`config.mk`:
```
export PLATFORM = asap7
export DESIGN_NAME = ram_bus_adapter_flat
export DESIGN_NICKNAME = d
export VERILOG_FILES = /design/src/rtl/ram_bus_adapter_if.sv /design/src/rtl/ram_bus_adapter.sv /design/src/flat_wrapper.sv
export SDC_FILE = /design/constraint.sdc
export NUM_CORES = 1
export LEC_CHECK = 0
export BUFFER_PORTS_ARGS = -buffer_cell BUFx2_ASAP7_75t_R
export CORE_ASPECT_RATIO = 1.1
export CORE_MARGIN = 1.2
export CORE_UTILIZATION = 30
export CORNER = TC
export DETAILED_ROUTE_END_ITERATION = 10
export PLACE_DENSITY_LB_ADDON = 0.25
export SYNTH_ARGS = -nofsm -noshare
export SYNTH_HDL_FRONTEND = slang
export SYNTH_SLANG_ARGS = --single-unit
```
`constraint.sdc`:
```
# times in ps, capacitances in fF
create_clock -name clk -period 220 [get_ports clk]
set_input_delay 11 -clock clk [delete_from_list [all_inputs] [get_ports clk]]
set_output_delay 11 -clock clk [all_outputs]
set_load 1 [all_outputs]
```
`src/rtl/ram_bus_adapter_if.sv`:
```
// Bus-side handshake of the RAM bus adapter: request/write channel from the
// master, accept/read-response channel back from the adapter.
interface ram_bus_adapter_if #(
    parameter int dat_width = 32,
    parameter int adr_width = 32
);
    logic                   req_i;
    logic                   we_i;
    logic [adr_width-1:0]   addr_i;
    logic [dat_width/8-1:0] be_i;
    logic [dat_width-1:0]   wdata_i;
    logic                   ack_o;
    logic                   resp_o;
    logic [dat_width-1:0]   rdata_o;

    modport master (
        output req_i, we_i, addr_i, be_i, wdata_i,
        input  ack_o, resp_o, rdata_o
    );

    modport slave (
        input  req_i, we_i, addr_i, be_i, wdata_i,
        output ack_o, resp_o, rdata_o
    );
endinterface

```
`src/rtl/ram_bus_adapter.sv`:
```
// Byte-addressed request bus to single-port word RAM adapter; partial writes
// are done as a read-modify-write over two cycles.
//
// state   | meaning
// IDLE    | no read outstanding, ready for a request
// RD_RESP | read data from RAM is valid this cycle, ready for a request
// RMW_WR  | merging latched write bytes into the word read last cycle
module ram_bus_adapter #(
    parameter int dat_width = 32,
    parameter int adr_width = 32
) (
    input  logic                 clk,
    input  logic                 rst,
    ram_bus_adapter_if.slave     bus,
    output logic [adr_width-1:0] ram_adr_o,
    output logic                 ram_we_o,
    output logic [dat_width-1:0] ram_dat_o,
    input  logic [dat_width-1:0] ram_dat_i
);
    localparam int be_width = dat_width / 8;
    localparam int off_bits = $clog2(be_width);

    typedef enum logic [1:0] {IDLE, RD_RESP, RMW_WR} state_t;

    state_t               state_q, state_d;
    logic [adr_width-1:0] adr_q, adr_d;
    logic [be_width-1:0]  be_q, be_d;
    logic [dat_width-1:0] wdata_q, wdata_d;

    logic                 accept;
    logic                 full_wr;
    logic                 part_wr;
    logic [adr_width-1:0] word_adr;
    logic [dat_width-1:0] merged;

    assign word_adr    = bus.addr_i >> off_bits;
    assign accept      = bus.req_i && !rst && (state_q != RMW_WR);
    assign full_wr     = bus.we_i && (bus.be_i == '1);
    assign part_wr     = bus.we_i && (bus.be_i != '0) && !full_wr;
    assign bus.ack_o   = accept;
    assign bus.resp_o  = (state_q == RD_RESP);
    assign bus.rdata_o = bus.resp_o ? ram_dat_i : '0;

    // Bytes not enabled keep the value the RAM returned for the first cycle's read.
    always_comb begin
        merged = ram_dat_i;
        for (int k = 0; k < be_width; k++) begin
            if (be_q[k]) merged[8*k +: 8] = wdata_q[8*k +: 8];
        end
    end

    always_comb begin
        state_d   = IDLE;
        adr_d     = adr_q;
        be_d      = be_q;
        wdata_d   = wdata_q;
        ram_adr_o = '0;
        ram_we_o  = 1'b0;
        ram_dat_o = '0;
        if (state_q == RMW_WR) begin
            // A reset here drops the merge so the RAM word stays untouched.
            if (!rst) begin
                ram_adr_o = adr_q;
                ram_we_o  = 1'b1;
                ram_dat_o = merged;
            end
        end else if (accept) begin
            ram_adr_o = word_adr;
            if (!bus.we_i) begin
                state_d = RD_RESP;
            end else if (full_wr) begin
                ram_we_o  = 1'b1;
                ram_dat_o = bus.wdata_i;
            end else if (part_wr) begin
                state_d = RMW_WR;
                adr_d   = word_adr;
                be_d    = bus.be_i;
                wdata_d = bus.wdata_i;
            end
        end
    end

    always_ff @(posedge clk) begin
        if (rst) begin
            state_q <= IDLE;
            adr_q   <= '0;
            be_q    <= '0;
            wdata_q <= '0;
        end else begin
            state_q <= state_d;
            adr_q   <= adr_d;
            be_q    <= be_d;
            wdata_q <= wdata_d;
        end
    end
endmodule
```
`src/flat_wrapper.sv`:
```
// flat-port wrapper written by rule: the top's interface ports become plain ports
module ram_bus_adapter_flat 
#(
    parameter int dat_width = 32,
    parameter int adr_width = 32
)
  (clk, rst, ram_adr_o, ram_we_o, ram_dat_o, ram_dat_i, bus_req_i, bus_we_i, bus_addr_i, bus_be_i, bus_wdata_i, bus_ack_o, bus_resp_o, bus_rdata_o);
  ram_bus_adapter_if #(.dat_width(dat_width), .adr_width(adr_width)) bus_i ();
  input  logic clk;
  input  logic rst;
  output logic [adr_width-1:0] ram_adr_o;
  output logic ram_we_o;
  output logic [dat_width-1:0] ram_dat_o;
  input  logic [dat_width-1:0] ram_dat_i;
  input wire logic [$bits(bus_i.req_i)-1:0] bus_req_i;
  input wire logic [$bits(bus_i.we_i)-1:0] bus_we_i;
  input wire logic [$bits(bus_i.addr_i)-1:0] bus_addr_i;
  input wire logic [$bits(bus_i.be_i)-1:0] bus_be_i;
  input wire logic [$bits(bus_i.wdata_i)-1:0] bus_wdata_i;
  output wire logic [$bits(bus_i.ack_o)-1:0] bus_ack_o;
  output wire logic [$bits(bus_i.resp_o)-1:0] bus_resp_o;
  output wire logic [$bits(bus_i.rdata_o)-1:0] bus_rdata_o;
  assign bus_i.req_i = bus_req_i;
  assign bus_i.we_i = bus_we_i;
  assign bus_i.addr_i = bus_addr_i;
  assign bus_i.be_i = bus_be_i;
  assign bus_i.wdata_i = bus_wdata_i;
  assign bus_ack_o = bus_i.ack_o;
  assign bus_resp_o = bus_i.resp_o;
  assign bus_rdata_o = bus_i.rdata_o;
  ram_bus_adapter #(.dat_width(dat_width), .adr_width(adr_width)) u_core (.clk(clk), .rst(rst), .bus(bus_i), .ram_adr_o(ram_adr_o), .ram_we_o(ram_we_o), .ram_dat_o(ram_dat_o), .ram_dat_i(ram_dat_i));
endmodule
```
`asap7_excerpts/config.mk`:
```
# From asap7/config.mk (excerpt)
# A value set with ?= is a default, which the design's own settings replace.
export DONT_USE_CELLS          = *x1p*_ASAP7* *xp*_ASAP7*
export DONT_USE_CELLS          += SDF* ICG*
export IO_PLACER_H             ?= M4
export IO_PLACER_V             ?= M5
export MIN_ROUTING_LAYER       ?= M2
export MIN_CLK_ROUTING_LAYER   ?= M4
export MAX_ROUTING_LAYER       ?= M7
```
`asap7_excerpts/tech.lef`:
```
# From asap7/lef/asap7_tech_1x_201209.lef (excerpt)
LAYER M2
  TYPE ROUTING ;
  DIRECTION HORIZONTAL ;
  WIDTH 0.018 ;
  PITCH 0.045 0.036 ;
END M2
LAYER M3
  TYPE ROUTING ;
  DIRECTION VERTICAL ;
  PITCH 0.036 ;
  WIDTH 0.018 ;
END M3
LAYER M4
  TYPE ROUTING ;
  DIRECTION HORIZONTAL ;
  PITCH 0.048 ;
  WIDTH 0.024 ;
END M4
LAYER M5
  TYPE ROUTING ;
  DIRECTION VERTICAL ;
  PITCH 0.048 ;
  WIDTH 0.024 ;
END M5
LAYER M6
  TYPE ROUTING ;
  DIRECTION HORIZONTAL ;
  PITCH 0.064 ;
  WIDTH 0.032 ;
END M6
LAYER M7
  TYPE ROUTING ;
  DIRECTION VERTICAL ;
  PITCH 0.064 ;
  WIDTH 0.032 ;
  TYPE ROUTING ;
  DIRECTION VERTICAL ;
END M7
# From asap7/lef/asap7sc7p5t_28_R_1x_220121a.lef (excerpt)
SITE asap7sc7p5t
  CLASS CORE ;
  SIZE 0.054 BY 0.270 ;
END asap7sc7p5t
```
`asap7_excerpts/setRC.tcl`:
```
# From asap7/setRC.tcl (excerpt)
# Resistance in kohm and capacitance in fF, per um of wire. Final timing uses extracted values instead.
set_layer_rc -layer M2 -resistance 4.62311E-02 -capacitance 1.84542E-01
set_layer_rc -layer M3 -resistance 3.63251E-02 -capacitance 1.53955E-01
set_layer_rc -layer M4 -resistance 2.03083E-02 -capacitance 1.89434E-01
set_layer_rc -layer M5 -resistance 1.93005E-02 -capacitance 1.71593E-01
set_layer_rc -layer M6 -resistance 1.18619E-02 -capacitance 1.76146E-01
set_layer_rc -layer M7 -resistance 1.25311E-02 -capacitance 1.47030E-01
set_wire_rc -signal -resistance 3.23151E-02 -capacitance 1.73323E-01
set_wire_rc -clock -resistance 5.13971E-02 -capacitance 1.44549E-01
```
`asap7_excerpts/cells.lib`:
```
/* Parts of the Liberty data used for synthesis and timing (excerpt, values as in the source). It
   holds, for a selection of cell families, the type with the most instances after synthesis (run
   1). Some cells of the worst setup path after layout (run 1) are included. Delay tables are given
   for some arcs of that path, cut to the rows and columns near its slews and loads. Of an arc's
   conditions, only those that set its delay on the path are kept. All files have the units and
   conditions of the first. Other cells, attributes and tables are omitted. */
/* asap7/lib/NLDM/asap7sc7p5t_AO_RVT_TT_nldm_211120.lib.gz */
library (asap7sc7p5t_AO_RVT_TT_nldm_211120) {
  delay_model : table_lookup;
  capacitive_load_unit (1,ff);
  leakage_power_unit : "1pW";
  time_unit : "1ps";
  voltage_unit : "1V";
  nom_temperature : 25;
  nom_voltage : 0.7;
  operating_conditions (PVT_0P7V_25C) {
    process : 1;
    temperature : 25;
    voltage : 0.7;
  }
  lu_table_template (delay_template_7x7_x1) {
    variable_1 : input_net_transition;
    variable_2 : total_output_net_capacitance;
  }
  cell (AO22x1_ASAP7_75t_R) {
    area : 0.13122;
    pin (Y) {
      direction : output;
      function : "(A1 * A2) + (B1 * B2)";
      max_capacitance : 46.08;
      timing () {
        related_pin : "A2";
        timing_sense : positive_unate;
        timing_type : combinational;
        when : "(A1 * !B1 * B2)";
        cell_fall (delay_template_7x7_x1) {
          index_1 ("5, 10");
          index_2 ("0.72, 1.44");
          values ( \
            "24.6323, 27.9206", \
            "25.9338, 29.2303" \
          );
        }
      }
    }
    pin (A1) {
      direction : input;
      capacitance : 0.373286;
    }
    pin (A2) {
      direction : input;
      capacitance : 0.408576;
    }
    pin (B1) {
      direction : input;
      capacitance : 0.396932;
    }
    pin (B2) {
      direction : input;
      capacitance : 0.423442;
    }
  }
  cell (AOI221x1_ASAP7_75t_R) {
    area : 0.20412;
    leakage_power () {
      value : 109.734;
    }
    pin (Y) {
      direction : output;
      function : "(!A1 * !B1 * !C) + (!A1 * !B2 * !C) + (!A2 * !B1 * !C) + (!A2 * !B2 * !C)";
      max_capacitance : 46.08;
    }
    pin (A1) {
      direction : input;
      capacitance : 0.882277;
    }
    pin (A2) {
      direction : input;
      capacitance : 0.835462;
    }
    pin (B1) {
      direction : input;
      capacitance : 0.88196;
    }
    pin (B2) {
      direction : input;
      capacitance : 0.841105;
    }
    pin (C) {
      direction : input;
      capacitance : 0.869254;
    }
  }
}
/* asap7/lib/NLDM/asap7sc7p5t_INVBUF_RVT_TT_nldm_220122.lib.gz */
library (asap7sc7p5t_INVBUF_RVT_TT_nldm_211120) {
  lu_table_template (delay_template_7x7_x1) {
    variable_1 : input_net_transition;
    variable_2 : total_output_net_capacitance;
  }
  cell (BUFx2_ASAP7_75t_R) {
    area : 0.0729;
    leakage_power () {
      value : 136.426;
    }
    pin (Y) {
      direction : output;
      function : "A";
      max_capacitance : 92.16;
    }
    pin (A) {
      direction : input;
      capacitance : 0.534279;
    }
  }
  cell (INVx1_ASAP7_75t_R) {
    area : 0.04374;
    leakage_power () {
      value : 51.1588;
    }
    pin (Y) {
      direction : output;
      function : "!A";
      max_capacitance : 46.08;
    }
    pin (A) {
      direction : input;
      capacitance : 0.619928;
    }
  }
  cell (INVx2_ASAP7_75t_R) {
    area : 0.05832;
    pin (Y) {
      direction : output;
      function : "!A";
      max_capacitance : 92.16;
      timing () {
        related_pin : "A";
        timing_sense : negative_unate;
        timing_type : combinational;
        cell_fall (delay_template_7x7_x1) {
          index_1 ("10, 20, 40");
          index_2 ("1.44, 2.88, 5.76");
          values ( \
            "7.30973, 9.83937, 14.5092", \
            "9.59509, 12.9774, 18.1067", \
            "12.5998, 17.2747, 24.2315" \
          );
        }
      }
    }
    pin (A) {
      direction : input;
      capacitance : 1.19281;
    }
  }
}
/* asap7/lib/NLDM/asap7sc7p5t_OA_RVT_TT_nldm_211120.lib.gz */
library (asap7sc7p5t_OA_RVT_TT_nldm_211120) {
  lu_table_template (delay_template_7x7_x1) {
    variable_1 : input_net_transition;
    variable_2 : total_output_net_capacitance;
  }
  cell (OA211x2_ASAP7_75t_R) {
    area : 0.11664;
    pin (Y) {
      direction : output;
      function : "(A1 * B * C) + (A2 * B * C)";
      max_capacitance : 92.16;
      timing () {
        related_pin : "A2";
        timing_sense : positive_unate;
        timing_type : combinational;
        cell_fall (delay_template_7x7_x1) {
          index_1 ("10, 20");
          index_2 ("1.44, 2.88");
          values ( \
            "32.887, 36.8456", \
            "35.7935, 39.7477" \
          );
        }
      }
    }
    pin (A1) {
      direction : input;
      capacitance : 0.488092;
    }
    pin (A2) {
      direction : input;
      capacitance : 0.516908;
    }
    pin (B) {
      direction : input;
      capacitance : 0.393812;
    }
    pin (C) {
      direction : input;
      capacitance : 0.404454;
    }
  }
}
/* asap7/lib/NLDM/asap7sc7p5t_SEQ_RVT_TT_nldm_220123.lib */
library (asap7sc7p5t_SEQ_RVT_TT_nldm_220123) {
  lu_table_template (delay_template_7x7) {
    variable_1 : input_net_transition;
    variable_2 : total_output_net_capacitance;
  }
  cell (DFFHQNx1_ASAP7_75t_R) {
    area : 0.2916;
    leakage_power () {
      value : 229.737;
    }
    pin (QN) {
      direction : output;
      function : "IQN";
      max_capacitance : 46.08;
      timing () {
        related_pin : "CLK";
        timing_sense : non_unate;
        timing_type : rising_edge;
        cell_rise (delay_template_7x7) {
          index_1 ("20, 40");
          index_2 ("1.44, 2.88, 5.76");
          values ( \
            "56.7494, 64.6866, 77.9935", \
            "62.1524, 70.0953, 83.3979" \
          );
        }
      }
    }
    pin (CLK) {
      direction : input;
      capacitance : 0.474736;
    }
    pin (D) {
      direction : input;
      capacitance : 0.558822;
    }
    ff (IQN,IQNN) {
      clocked_on : "CLK";
      next_state : "!D";
    }
  }
}
/* asap7/lib/NLDM/asap7sc7p5t_SIMPLE_RVT_TT_nldm_211120.lib.gz */
library (asap7sc7p5t_SIMPLE_RVT_TT_nldm_211120) {
  cell (AND3x1_ASAP7_75t_R) {
    area : 0.08748;
    leakage_power () {
      value : 100.76;
    }
    pin (Y) {
      direction : output;
      function : "(A * B * C)";
      max_capacitance : 46.08;
    }
    pin (A) {
      direction : input;
      capacitance : 0.589755;
    }
    pin (B) {
      direction : input;
      capacitance : 0.553015;
    }
    pin (C) {
      direction : input;
      capacitance : 0.55229;
    }
  }
}
```
Yosys cells after proc, flatten, opt, wreduce, memory -nomap -nowiden --
Index checks and enable logic that the tools add are counted.
Word-level totals: register bits after elaboration 68, input bits 104, output and inout port bits 99
Cells by class: reduce and logical (&&, ||, !) cells 11, multiplexer cells 21, eq/ne operators 4, bitwise gates (word level) 4
Operators with widths (number):
- two-way mux 32 bit | 7
- two-way mux 30 bit | 2
- two-way mux 8 bit | 4
- two-way mux 1 bit | 7
- logical AND 1 bit | 5
- AND reduction 5 bit | 1
- OR reduction 5 bit | 1
- == test 4 bit, second input constant | 1
- inverter 1 bit | 4
- nonzero test 4 bit | 1
- OR reduction 3 bit | 1
- == test 2 x 1 -> 1 bit, second input constant | 1
- == test 2 bit, second input constant | 1
- zero test 1 bit | 2
- two-way mux 2 bit | 1
- != test 2 bit, second input constant | 1

Depth between registers and ports, before layout --
Gate-level depths: netlist (run 1).
depth after elaboration 7, depth in mapped cells 7

Worst setup path after synthesis (run 1) --
No wires, ideal clock.
kind register to output, from reg u_core.state_q[1], to out ram_dat_o[10], buffers on the path 2, data required time 209.0 ps, data arrival time 218.0 ps, path slack -9.0 ps, cell stages (with the launch flop) 6, cells stage by stage DFFHQNx1 OA211x2 BUFx6f AND3x1 BUFx2 AO22x1
On the way: word-level cells in the longest chain between the ends 4, elaborated cells on any way between the ends 5, those cells by class eq/ne: 2; mux: 2; reduce/logical: 1
Ends and longest elaborated chain:
- start, declared | RTL line ram_bus_adapter.sv:25 | state_t state_q, state_d;
- start signal, assigned | RTL line ram_bus_adapter.sv:90 | state_q <= state_d;
- != test 2 bit | RTL line ram_bus_adapter.sv:37 | assign accept = bus.req_i && !rst && (state_q != RMW_WR);
- logical AND 1 bit | RTL line ram_bus_adapter.sv:37
- two-way mux 32 bit | RTL line ram_bus_adapter.sv:67 | end else if (accept) begin
- two-way mux 32 bit * | RTL line ram_bus_adapter.sv:60 | if (state_q == RMW_WR) begin
- end, declared | RTL line flat_wrapper.sv:13 | output logic [dat_width-1:0] ram_dat_o;
Mark *: on every way between the ends. The rest lies on a longest branch, timed or not.

Worst setup path in the final report (run 1) --
from reg u_core.state_q[0], to out ram_adr_o[27]
On the way: word-level cells in the longest chain between the ends 4, elaborated cells on any way between the ends 5, those cells by class eq/ne: 2; mux: 2; reduce/logical: 1
Ends and longest elaborated chain:
- != test 2 bit | RTL line ram_bus_adapter.sv:37
- logical AND 1 bit | RTL line ram_bus_adapter.sv:37
- two-way mux 30 bit | RTL line ram_bus_adapter.sv:67
- two-way mux 32 bit * | RTL line ram_bus_adapter.sv:60
- end, declared | RTL line flat_wrapper.sv:11 | output logic [adr_width-1:0] ram_adr_o;
Marks and branches as above.

Use of the excerpt's cells after synthesis (run 1) --
Cells by type:
- AND3x1 | number 96, area of all instances 8.398 um^2
- INVx1 | number 95, area of all instances 4.155 um^2
- DFFHQNx1 | number 68, area of all instances 19.829 um^2
- AOI221x1 | number 62, area of all instances 12.655 um^2
- AO22x1 | number 62, area of all instances 8.136 um^2
- BUFx2 | number 59, area of all instances 4.301 um^2
- INVx2 | number 2, area of all instances 0.117 um^2
- OA211x2 | number 1, area of all instances 0.117 um^2
- other types (11) | number 91, area of all instances 8.573 um^2
- total | number 536, area of all instances 66.281 um^2

Worst setup path after layout (run 1), arc by arc --
With extracted wires. A load is pins plus wire; the timer also models wire resistance, so a delay can differ from the table's value at that load.
Launch: kind register to output, clock arrival at the launching flip-flop 62.1 ps
Arc by arc:
- DFFHQNx1 | arc CLK -> QN, transitions rise -> rise, input wire delay 0.0 ps, input slew 22.7 ps, load 1.88 fF, cell delay 59.9 ps, output arrival 121.9 ps
- INVx2 | arc A -> Y, transitions rise -> fall, input wire delay 0.1 ps, input slew 28.9 ps, load 1.42 fF, cell delay 10.8 ps, output arrival 132.9 ps
- OA211x2 | arc A2 -> Y, transitions fall -> fall, input wire delay 0.1 ps, input slew 11.5 ps, load 2.48 fF, cell delay 36.1 ps, output arrival 169.2 ps
- BUFx6f | arc A -> Y, transitions fall -> fall, input wire delay 0.2 ps, input slew 19.2 ps, load 3.37 fF, cell delay 21.3 ps, output arrival 190.6 ps
- BUFx6f | arc A -> Y, transitions fall -> fall, input wire delay 0.3 ps, input slew 8.7 ps, load 9.79 fF, cell delay 21.2 ps, output arrival 212.1 ps
- BUFx6f | arc A -> Y, transitions fall -> fall, input wire delay 1.9 ps, input slew 18.3 ps, load 3.16 fF, cell delay 20.8 ps, output arrival 234.8 ps
- AO22x1 | arc A2 -> Y, transitions fall -> fall, input wire delay 0.3 ps, input slew 8.5 ps, load 0.77 fF, cell delay 25.7 ps, output arrival 260.8 ps
- BUFx2 | arc A -> Y, transitions fall -> fall, input wire delay 0.1 ps, input slew 11.8 ps, load 1.35 fF, cell delay 20.6 ps, output arrival 281.5 ps
At the end point: data arrival time 281.7 ps, data required time 209.0 ps, path slack -72.7 ps

==> qor.txt, run 1 <==
Netlist Area Pre-Place: 66.28 um2
Slew @ Worst Pin: 145.6 ps
Max FO, Critical Path: 6
Wirelength per Cell: 2.165 um
post-synthesis sequential area ratio: 29.92%
Max Fclk: 3.417 GHz
#FFs+latches synth: 68
Via Count: 6217
Crit Path Class: register to output pin
cell family with most CP delay: buffers and inverters
antenna cells: 0
Reg2Reg Launch Point: u_core.state_q[0]
CP Cell Sequence: INVx2 -> OA211x2 -> BUFx6f -> BUFx6f -> BUFx6f -> AO22x1 -> BUFx2
Iter 0 DRT Violations: 120
DRT Pass-1 Iters: 4
CTS buffer count: 9
hold path depth: 4
total chip power: 0.9998 mW
M3 routed WL: 948 um
worst slack, placed: -10.33 ps
most frequent cells in the layout: BUFx2, AND3x1, INVx1
worst setup margin: -72.66 ps
Ports: 203
hold worst-path end: u_core.be_q[0]
Rel. slew slack: 54.50%
Die ar.: 298.1 um2
RR Endpoint: u_core.be_q[1]
die width: 16.57 um
syn avg cell area: 0.1237 um2
H-tree depth: 3
DR DRC count: 0
Clk pin slew, worst setup/hold paths: 23 ps
failing checks: setup timing
overall routing resource usage: 7.669%
outcome: finished, violations left
Power Density: 10310 nW/um2
Hold Crit Start: bus_be_i[0]
Most common cell on crit path: BUFx6f
TritonCTS clock tree: built
drt via density: 6.714
vias in the first global route: 5932
setup_tns: -8889 ps
Ys Warns: 1
root buffer cell: BUFx4
HPWL Detailed: 1.324 mm
r2r worst-path depth: 9
core region area: 216.9 um2
M4 wire length: 141 um
num rows: 57
worst hold path class: primary input to register
clk sinks: 68
final std cells w/o fill: 926
Area Overhead vs Synth: 46.24%
Slew Limit Fails: 0
flop-to-flop setup slack: -58 ps
number of port buffers: 198
worst-skew pair later-pin latency: 62 ps
Die Height: 17.99 um
Worst Path Arrival: 282 ps
remaining antenna violation count: 0
total gr overflow: 0
RSZ-0062 raised after global routing: yes
period utilization: 133.0%
Buf/Inv on CP: 5
CP Launch Type: register
peak supply drop: 4.511 mV
Required @ worst endpoint: 209 ps
Cells after DPL: 815
Final nets: 912
Max Root-Sink Buffers: 2
Worst setup EP type: output pin
Critical-path top delay cell: DFFHQNx1
Starting Density: 30.56%
crit path time final: 292.7 ps
LEAKAGE: 94.24 nW
pin count of the biggest net entering global routing: 67
final setup fails: 164
post-layout util: 44.69%
Synth Instances: 536
Fin. Hold Viols: 0
skew final: 3.155 ps
share of cells above drive strength 1: 47.41%
Unique masters post-synth: 19
M2 Routed Length: 830 um
first-pass GRT wire length: 2.997 mm
max cap viols: 0
CP max stage delay: 60 ps
wirelength, routed: 2.005 mm
global placer's final weighted congestion: 0.5421
commonest non-fill, non-tap cell in the layout: BUFx2
[per-layer routing]
metal	vias to the layer above	part of all wire [%]	global-route usage, %
M6	0	0	0
M1	2448	-	-
M7	-	0	0
M2	3264	41	17.39
M3	400	47	15.28
M5	0	4.1	2.598
M4	105	7.0	2.003
[area by class of cell]
| type | instances | area (um2) |
|---|---|---|
| inverters | 97 | 4.272 |
| well taps | 114 | 3.324 |
| multi-input cells | 305 | 37.84 |
| repair buffers | 325 | 29.10 |
| tie cells | 2 | 0.08748 |
| clock buffers | 15 | 2.479 |
| fillers | 1100 | 120.0 |
| flip-flops and latches | 68 | 19.83 |
[metrics by stage]
stage / hold WS [ps] / area, um2
6_report: 5.074 / 96.93
5_1_grt: 2.232 / 96.93
4_1_cts: 2.240 / 94.84
3_5_place_dp: 56.47 / 82.74
3_3_place_gp: 55.82 / 82.74
2_1_floorplan: 34.47 / 66.63
[worst reg2reg max path, delay by kind of cell, from the launching register on]
family / cells / stage delay (ps)
flops: 1 / 60
simple gates: 1 / 26
buf+inv: 6 / 125
compound gates: 2 / 55
[registers in the layout, summed over array words and instances, names as in the netlist]
signal / cells
u_core.adr_q: 30
u_core.be_q: 4
u_core.state_q: 2
u_core.wdata_q: 32
[synthesized netlist by cell type]
cell type | count | area share (%)
NOR2x1 | 38 | 5.0
AND2x2 | 2 | 0.26
OR2x2 | 1 | 0.13
INVx2 | 2 | 0.18
BUFx3 | 1 | 0.13
AO22x1 | 62 | 12
TIELOx1 | 1 | 0.066
BUFx6f | 5 | 1.1
AOI21x1 | 1 | 0.18
AND4x1 | 1 | 0.15
DFFHQNx1 | 68 | 30
AND5x1 | 4 | 0.70
NAND3x2 | 1 | 0.44
AND3x1 | 96 | 13
INVx1 | 95 | 6.3
AOI221x1 | 62 | 19
AO21x1 | 36 | 4.8
OA211x2 | 1 | 0.18
BUFx2 | 59 | 6.5
[timing repair]
action / in CTS / in global routing
setup buffers: 10 / 7
hold buffers: 66 / 0
pin swaps: 1 / 3
gates resized for setup: 100 / 44
hold endpoints to repair: 66 / 0
gates cloned: 11 / 4
endpoints found under the setup margin: 160 / 164
[cells by family after synthesis]
logic type | synth area share, %
compound gates | 36.47
other cells | 0.06599
buf+inv | 14.17
simple gates | 19.38
flops | 29.92
[power breakdown]
part / total, mW / internal (mW) / switching, mW / leakage [nW]
combinational: 0.234 / 0.126 / 0.108 / 75.6
sequential: 0.404 / 0.390 / 0.0146 / 15.1
clock: 0.361 / 0.225 / 0.137 / 3.50
[worst max path at each step]
stage                 startpoint  slack [ps]  cells after the start              end
2_1_floorplan  u_core.state_q[1]          -3                      6  u_core.adr_q[0]
3_3_place_gp   u_core.state_q[0]          -7                      5   u_core.be_q[0]
3_5_place_dp   u_core.state_q[0]         -10                      5   u_core.be_q[1]
4_1_cts        u_core.state_q[0]         -71                      6    ram_dat_o[23]
5_1_grt        u_core.state_q[0]         -81                      7    ram_adr_o[25]
6_report       u_core.state_q[0]         -73                      7    ram_adr_o[27]
Power figures use the tool's default switching activity.
==> inputs of run 2 (changes only) <==
--- a/config.mk
+++ b/config.mk
@@ -5,6 +5,7 @@
 export SDC_FILE = /design/constraint.sdc
 export NUM_CORES = 1
 export LEC_CHECK = 0
+export ABC_AREA = 1
 export BUFFER_PORTS_ARGS = -buffer_cell BUFx2_ASAP7_75t_R
 export CORE_ASPECT_RATIO = 1.1
 export CORE_MARGIN = 1.2
==> run 2 against run 1 <==
Compared with the run above: the flow still finishes with violations (setup timing); utilization grew 2.1 points; first-iteration DRC count grew 16%; highest routed layer unchanged; via count grew 14%; cell count grew 16%; routed wire length grew 16%; critical path depth is the same; clock skew grew 0.44 ps; die area grew 10%; worst setup slack lost 6.6 ps; sequential power shrank 4%; critical path type unchanged.
==> qor.txt, run 2 <==
core region area: 241.4 um2 (was 216.9 um2)
vias in the first global route: 6891 (was 5932)
#FFs+latches synth: 68 (unchanged)
clk sinks: 68 (unchanged)
worst-skew pair later-pin latency: 64 ps (was 62 ps)
period utilization: 136.0% (was 133.0%)
Final nets: 1051 (was 912)
Slew @ Worst Pin: 165.2 ps (was 145.6 ps)
crit path time final: 299.3 ps (was 292.7 ps)
pin count of the biggest net entering global routing: 67 (unchanged)
Netlist Area Pre-Place: 74.07 um2 (was 66.28 um2)
Ys Warns: 1 (unchanged)
Via Count: 7094 (was 6217)
root buffer cell: BUFx4 (unchanged)
Max Root-Sink Buffers: 2 (unchanged)
total chip power: 1.130 mW (was 0.9998 mW)
most frequent cells after synthesis: OAI21x1, DFFHQNx1, INVx1, NAND3x1, AOI21x1 (was AND3x1, INVx1, DFFHQNx1, AO22x1, AOI221x1)
wirelength, routed: 2.316 mm (was 2.005 mm)
Clk pin slew, worst setup/hold paths: 25 ps (was 23 ps)
syn avg cell area: 0.1230 um2 (was 0.1237 um2)
Required @ worst endpoint: 209 ps (about the same)
Crit Path Class: register to output pin (unchanged)
Die Height: 18.88 um (was 17.99 um)
Rel. slew slack: 48.39% (was 54.50%)
most frequent cell after synthesis: OAI21x1 (was AND3x1)
Slew Limit Fails: 0 (unchanged)
Power Density: 10000 nW/um2 (was 10310 nW/um2)
worst hold path class: primary input to register (unchanged)
LEAKAGE: 114.3 nW (was 94.24 nW)
first-pass GRT wire length: 3.561 mm (was 2.997 mm)
Unique masters post-synth: 20 (was 19)
switching power: 0.3231 mW (was 0.2595 mW)
Max Fclk: 3.342 GHz (was 3.417 GHz)
CP Launch Type: register (unchanged)
Die ar.: 328.1 um2 (was 298.1 um2)
number of flip-flops in the largest register: 32 (unchanged)
dominant synthesized flop cell: DFFHQNx1 (unchanged)
overall routing resource usage: 8.382% (was 7.669%)
total gr overflow: 0 (unchanged)
switching portion of total power: 28.59% (was 25.96%)
post-synth top area cell: DFFHQNx1 (unchanged)
Starting Density: 30.68% (was 30.56%)
drt via density: 6.618 (was 6.714)
num rows: 60 (was 57)
RSZ-0062 raised after global routing: yes (unchanged)
clock share of power: 37.3% (was 36.1%)
placed instance area: 90.64 um2 (was 82.74 um2)
global placer's final weighted congestion: 0.5356 (was 0.5421)
skew final: 3.597 ps (was 3.155 ps)
HPWL Detailed: 1.486 mm (was 1.324 mm)
outcome: finished, violations left (unchanged)
post-synthesis sequential area ratio: 26.77% (was 29.92%)
ys async rst share: 0% (unchanged)
DRT Pass-1 Iters: 4 (unchanged)
top post-synthesis cells by area: DFFHQNx1, NAND3x1, OAI21x1 (was DFFHQNx1, AOI221x1, AND3x1)
worst slack, placed: -8.798 ps (was -10.33 ps)
most frequent cells in the layout: BUFx2, BUFx3, OAI21x1 (was BUFx2, AND3x1, INVx1)
number of port buffers: 198 (unchanged)
largest reg by FF count: u_core.wdata_q (unchanged)
DR DRC count: 0 (unchanged)
power share of the combinational group: 28.5% (was 23.4%)
Max FO, Critical Path: 30 (was 6)
H-tree depth: 3 (unchanged)
final setup fails: 163 (was 164)
post-synth top area share: 26.77% (was 29.92%)
Ports: 203 (unchanged)
FILL cells: 1277 (was 1100)
internal power: 0.8071 mW (was 0.7402 mW)
max cap viols: 0 (unchanged)
worst setup margin: -79.25 ps (was -72.66 ps)
remaining antenna violation count: 0 (unchanged)
peak supply drop: 3.906 mV (was 4.511 mV)
largest registers: u_core.wdata_q (32), u_core.adr_q (30), u_core.be_q (4) (unchanged)
Synth Instances: 602 (was 536)
die width: 17.38 um (was 16.57 um)
flop-to-flop setup slack: -65 ps (was -58 ps)
CTS buffer count: 9 (unchanged)
share of cells above drive strength 1: 46.85% (was 47.41%)
Worst setup EP type: output pin (unchanged)
post-route cell area: 113.0 um2 (was 96.93 um2)
Iter 0 DRT Violations: 139 (was 120)
failing checks: setup timing (unchanged)
antenna cells: 0 (unchanged)
commonest non-fill, non-tap cell in the layout: BUFx2 (unchanged)
TritonCTS clock tree: built (unchanged)
Area Overhead vs Synth: 52.60% (was 46.24%)
Worst Path Arrival: 288 ps (was 282 ps)
Seq pwr share: 34.2% (was 40.5%)
Fin. Hold Viols: 0 (unchanged)
Wirelength per Cell: 2.160 um (was 2.165 um)
==> run 2: cell types whose count changed after synthesis, moves of 47 or more <==
cell,previous run,this run
AND3x1,96,49
NAND3x1,0,67
OAI21x1,0,83
AOI21x1,1,66
AOI221x1,62,0
AO22x1,62,0
==> run 2: per-stage QoR <==
| step | hold slack, ps | cells | utilization (%) | setup TNS, ps |
|---|---|---|---|---|
| 3_5_place_dp | 34.21 | 884 | 37.54 | -541.8 |
| 2_1_floorplan | 8.410 | 603 | - | -1046 |
| 3_3_place_gp | 34.86 | 884 | 37.54 | -424.9 |
| 4_1_cts | 0.8651 | 1069 | 46.54 | -9563 |
| 6_report | 1.910 | 1072 | 46.81 | -9980 |
| 5_1_grt | 1.940 | 1072 | 46.81 | -11657 |
==> run 2: logic make-up (layout without fill, tap and decap cells) <==
family / count (synthesis) / after routing / share of synthesized area [%]
compound gates: 229 / 229 / 34.69
buf+inv: 142 / 491 / 12.36
flops: 68 / 68 / 26.77
other cells: 1 / 2 / 0.05906
simple gates: 162 / 162 / 26.12
==> run 2: worst max-delay path, cell delays in order, from the launching register on <==
cell	delay [ps]
DFFHQNx1	61
BUFx3	26
INVx3	9
NAND2x2	11
BUFx3	22
BUFx12f	19
AO32x1	38
BUFx2	22
==> run 2: final timing paths <==
path	startpoint	endpoint	cells past startpoint
setup / recovery	u_core.state_q[1]	ram_adr_o[2]	7
hold / removal	bus_we_i	u_core.wdata_q[30]	5
setup reg to reg	u_core.state_q[1]	u_core.adr_q[6]	12
hold reg to reg	u_core.adr_q[13]	u_core.adr_q[13]	3
==> run 2: power by group through the flow <==
stage	sequential [mW]	clock (mW)	combinational (mW)
CTS	0.387	0.425	0.320
floorplan	0.402	0	0.157
global placement	0.402	0	0.234
global route	0.387	0.438	0.337
detailed placement	0.402	0	0.234
finish	0.386	0.421	0.323
==> run 2: per-layer routing <==
metal / vias to the layer above / track usage [%] / wire length, um
M7: - / 0 / 0
M6: 0 / 0 / 0
M5: 0 / 2.878 / 114
M4: 118 / 2.860 / 199
M3: 428 / 16.97 / 1124
M2: 3767 / 18.06 / 877
M1: 2781 / - / -
==> run 2: area by class of cell <==
type / count / area [um2] / area share [%]
Timing Repair Buffer: 404 / 36.77 / 32.53
Tap cell: 120 / 3.499 / 3.096
Clock inverter: 1 / 0.07290 / 0.06450
Tie cell: 2 / 0.08748 / 0.07740
Multi-Input combinational cell: 391 / 46.66 / 41.28
Clock buffer: 15 / 2.901 / 2.567
Inverter: 71 / 3.208 / 2.838
Sequential cell: 68 / 19.83 / 17.54
==> run 2: repair_timing <==
action / CTS / global route
setup buffers: 20 / 4
gates cloned: 14 / 2
hold buffers: 135 / 0
pin swaps: 15 / 22
endpoints found under the hold margin: 67 / 0
gates resized for setup: 136 / 19
setup endpoints to repair: 162 / 165
==> inputs of run 3 (changes only) <==
--- a/config.mk
+++ b/config.mk
@@ -7,7 +7,6 @@
 export LEC_CHECK = 0
 export ABC_AREA = 1
 export BUFFER_PORTS_ARGS = -buffer_cell BUFx2_ASAP7_75t_R
-export CORE_ASPECT_RATIO = 1.1
 export CORE_MARGIN = 1.2
 export CORE_UTILIZATION = 30
 export CORNER = TC
==> run 3 against run 2 <==
Compared with the run above: die area about the same; flip-flop and latch count unchanged; largest power group is now registers; critical path depth unchanged; the run still ends with setup timing unresolved; power decreased by 6.1%.
==> qor.txt, run 3 (synthesis results as in run 2) <==
outcome: finished, violations left (unchanged)
failing checks: setup timing (unchanged)
LEAKAGE: 116.5 nW (was 114.3 nW)
Die Height: 18.11 um (was 18.88 um)
worst hold path class: primary input to register (unchanged)
FILL cells: 1290 (was 1277)
flop-to-flop setup slack: -62 ps (was -65 ps)
number of flip-flops in the largest register: 32 (unchanged)
global placer's final weighted congestion: 0.5267 (was 0.5356)
most frequent cells in the layout: BUFx2, BUFx3, OAI21x1 (unchanged)
skew final: 3.983 ps (was 3.597 ps)
antenna cells: 0 (unchanged)
Critical-path top delay cell: DFFHQNx1 (unchanged)
worst slack, placed: -12.40 ps (was -8.798 ps)
Worst setup EP type: output pin (unchanged)
Required @ worst endpoint: 209 ps (about the same)
final setup fails: 163 (unchanged)
drt via density: 6.712 (was 6.618)
final std cells w/o fill: 1073 (was 1072)
number of port buffers: 198 (unchanged)
Ports: 203 (unchanged)
Reg2Reg Launch Point: u_core.state_q[1] (unchanged)
clk sinks: 68 (unchanged)
Starting Density: 30.73% (was 30.68%)
Slew @ Worst Pin: 236.8 ps (was 165.2 ps)
largest reg by FF count: u_core.wdata_q (unchanged)
core region area: 241.0 um2 (was 241.4 um2)
Buf/Inv on CP: 4 (was 5)
Worst Path Arrival: 281 ps (was 288 ps)
Crit Path Class: register to output pin (unchanged)
num rows: 57 (was 60)
cell family with most CP delay: buffers and inverters (unchanged)
worst setup margin: -71.98 ps (was -79.25 ps)
CP Cell Sequence: BUFx3 -> NOR2x2 -> NOR2x2 -> BUFx6f -> BUFx6f -> AO32x1 -> BUFx3 (was BUFx3 -> INVx3 -> NAND2x2 -> BUFx3 -> BUFx12f -> AO32x1 -> BUFx2)
HPWL Detailed: 1.538 mm (was 1.486 mm)
Max Fclk: 3.425 GHz (was 3.342 GHz)
RSZ-0062 raised after global routing: yes (unchanged)
Cells after DPL: 884 (unchanged)
share of cells above drive strength 1: 52.24% (was 46.85%)
CP max stage delay: 63 ps (was 61 ps)
hold path depth: 5 (unchanged)
worst-skew pair later-pin latency: 63 ps (was 64 ps)
CTS buffer count: 9 (unchanged)
r2r worst-path depth: 11 (was 12)
Fin. Hold Viols: 0 (unchanged)
Slew Limit Fails: 0 (unchanged)
largest registers: u_core.wdata_q (32), u_core.adr_q (30), u_core.be_q (4) (unchanged)
pin count of the biggest net entering global routing: 67 (unchanged)
Via Count: 7202 (was 7094)
Wirelength per Cell: 2.248 um (was 2.160 um)
root buffer cell: BUFx4 (unchanged)
hold worst-path end: u_core.adr_q[24] (was u_core.wdata_q[30])
Hold Crit Start: bus_addr_i[26] (was bus_we_i)
RR Endpoint: u_core.adr_q[24] (was u_core.adr_q[6])
Clk pin slew, worst setup/hold paths: 24 ps (was 25 ps)
vias in the first global route: 6908 (was 6891)
DRT Pass-1 Iters: 4 (unchanged)
total gr overflow: 0 (unchanged)
TritonCTS clock tree: built (unchanged)
remaining antenna violation count: 0 (unchanged)
Max FO, Critical Path: 6 (was 30)
Final nets: 1058 (was 1051)
Area Overhead vs Synth: 60.26% (was 52.60%)
die width: 18.11 um (was 17.38 um)
post-route cell area: 118.7 um2 (was 113.0 um2)
placed instance area: 91.05 um2 (was 90.64 um2)
Rel. slew slack: 26.00% (was 48.39%)
peak supply drop: 2.887 mV (was 3.906 mV)
crit path time final: 292.0 ps (was 299.3 ps)
period utilization: 132.7% (was 136.0%)
H-tree depth: 3 (unchanged)
overall routing resource usage: 8.235% (was 8.382%)
wirelength, routed: 2.412 mm (was 2.316 mm)
Iter 0 DRT Violations: 82 (was 139)
Die ar.: 328.0 um2 (was 328.1 um2)
CP Launch Type: register (unchanged)
total chip power: 1.061 mW (was 1.130 mW)
Max Root-Sink Buffers: 2 (unchanged)
DR DRC count: 0 (unchanged)
setup_tns: -8547 ps (was -9980 ps)
Power Density: 8938 nW/um2 (was 10000 nW/um2)
max cap viols: 0 (unchanged)
commonest non-fill, non-tap cell in the layout: BUFx2 (unchanged)
first-pass GRT wire length: 3.426 mm (was 3.561 mm)
-- run 3: changes by cell type in the layout (fill, tap and decap cells not counted), sizes merged --
cell  change
BUF       +6
NOR2      +1
-- run 3: stage by stage --
step | hold WS, ps | utilization, %
2_1_floorplan | 8.410 | -
3_3_place_gp | 43.18 | 37.78
3_5_place_dp | 43.63 | 37.78
4_1_cts | 0.2367 | 43.68
5_1_grt | 2.025 | 49.25
6_report | 7.032 | 49.25
-- run 3: per-layer routing --
metal	up-vias	global-route usage, %	wire (um)
M7	-	0	0
M2	3907	18.17	935
M6	0	0	0
M3	410	16.34	1148
M5	4	3.444	134
M4	131	2.233	193
M1	2750	-	-
-- run 3: area by class of cell --
cell class | instances | area [um2] | share of cell area (%)
Multi-Input combinational cell | 392 | 53.17 | 44.80
Timing Repair Buffer | 410 | 36.93 | 31.11
Sequential cell | 68 | 19.83 | 16.71
Tap cell | 114 | 3.324 | 2.801
Inverter | 71 | 3.208 | 2.702
Clock buffer | 15 | 2.070 | 1.744
Tie cell | 2 | 0.08748 | 0.07370
Clock inverter | 1 | 0.07290 | 0.06142
-- run 3: worst register-to-register path, delay by kind of cell (launching register included) --
kind	cells	stage delay, ps
AO/OA/AOI/OAI	1	13
buffers and inverters	6	123
flip-flops	1	64
AND/OR/NAND/NOR	4	68
-- run 3: worst max-delay path by stage --
stage                           start  slack [ps]  cells past startpoint               to
finish              u_core.state_q[1]         -72                      7    ram_dat_o[15]
global route        u_core.state_q[0]         -85                      8    ram_dat_o[16]
CTS                 u_core.state_q[0]         -73                      8     ram_dat_o[8]
detailed placement  u_core.state_q[1]         -12                      6     ram_adr_o[6]
global placement    u_core.state_q[1]          -8                      6     ram_adr_o[5]
floorplan           u_core.state_q[0]         -19                      8  u_core.adr_q[0]
-- run 3: power by group --
part / switching [mW] / total, mW / internal (mW)
combinational: 0.193 / 0.355 / 0.162
clock: 0.141 / 0.320 / 0.179
sequential: 0.00591 / 0.386 / 0.381
total: 0.340 / 1.06 / 0.721
-- run 3: what timing repair did --
action,4_1_cts,5_1_grt
hold buffers,134,0
gates resized for setup,67,136
pin swaps,4,35
gates cloned,5,16
setup buffers,6,14
endpoints found under the hold margin,67,0
setup endpoints to repair,161,163
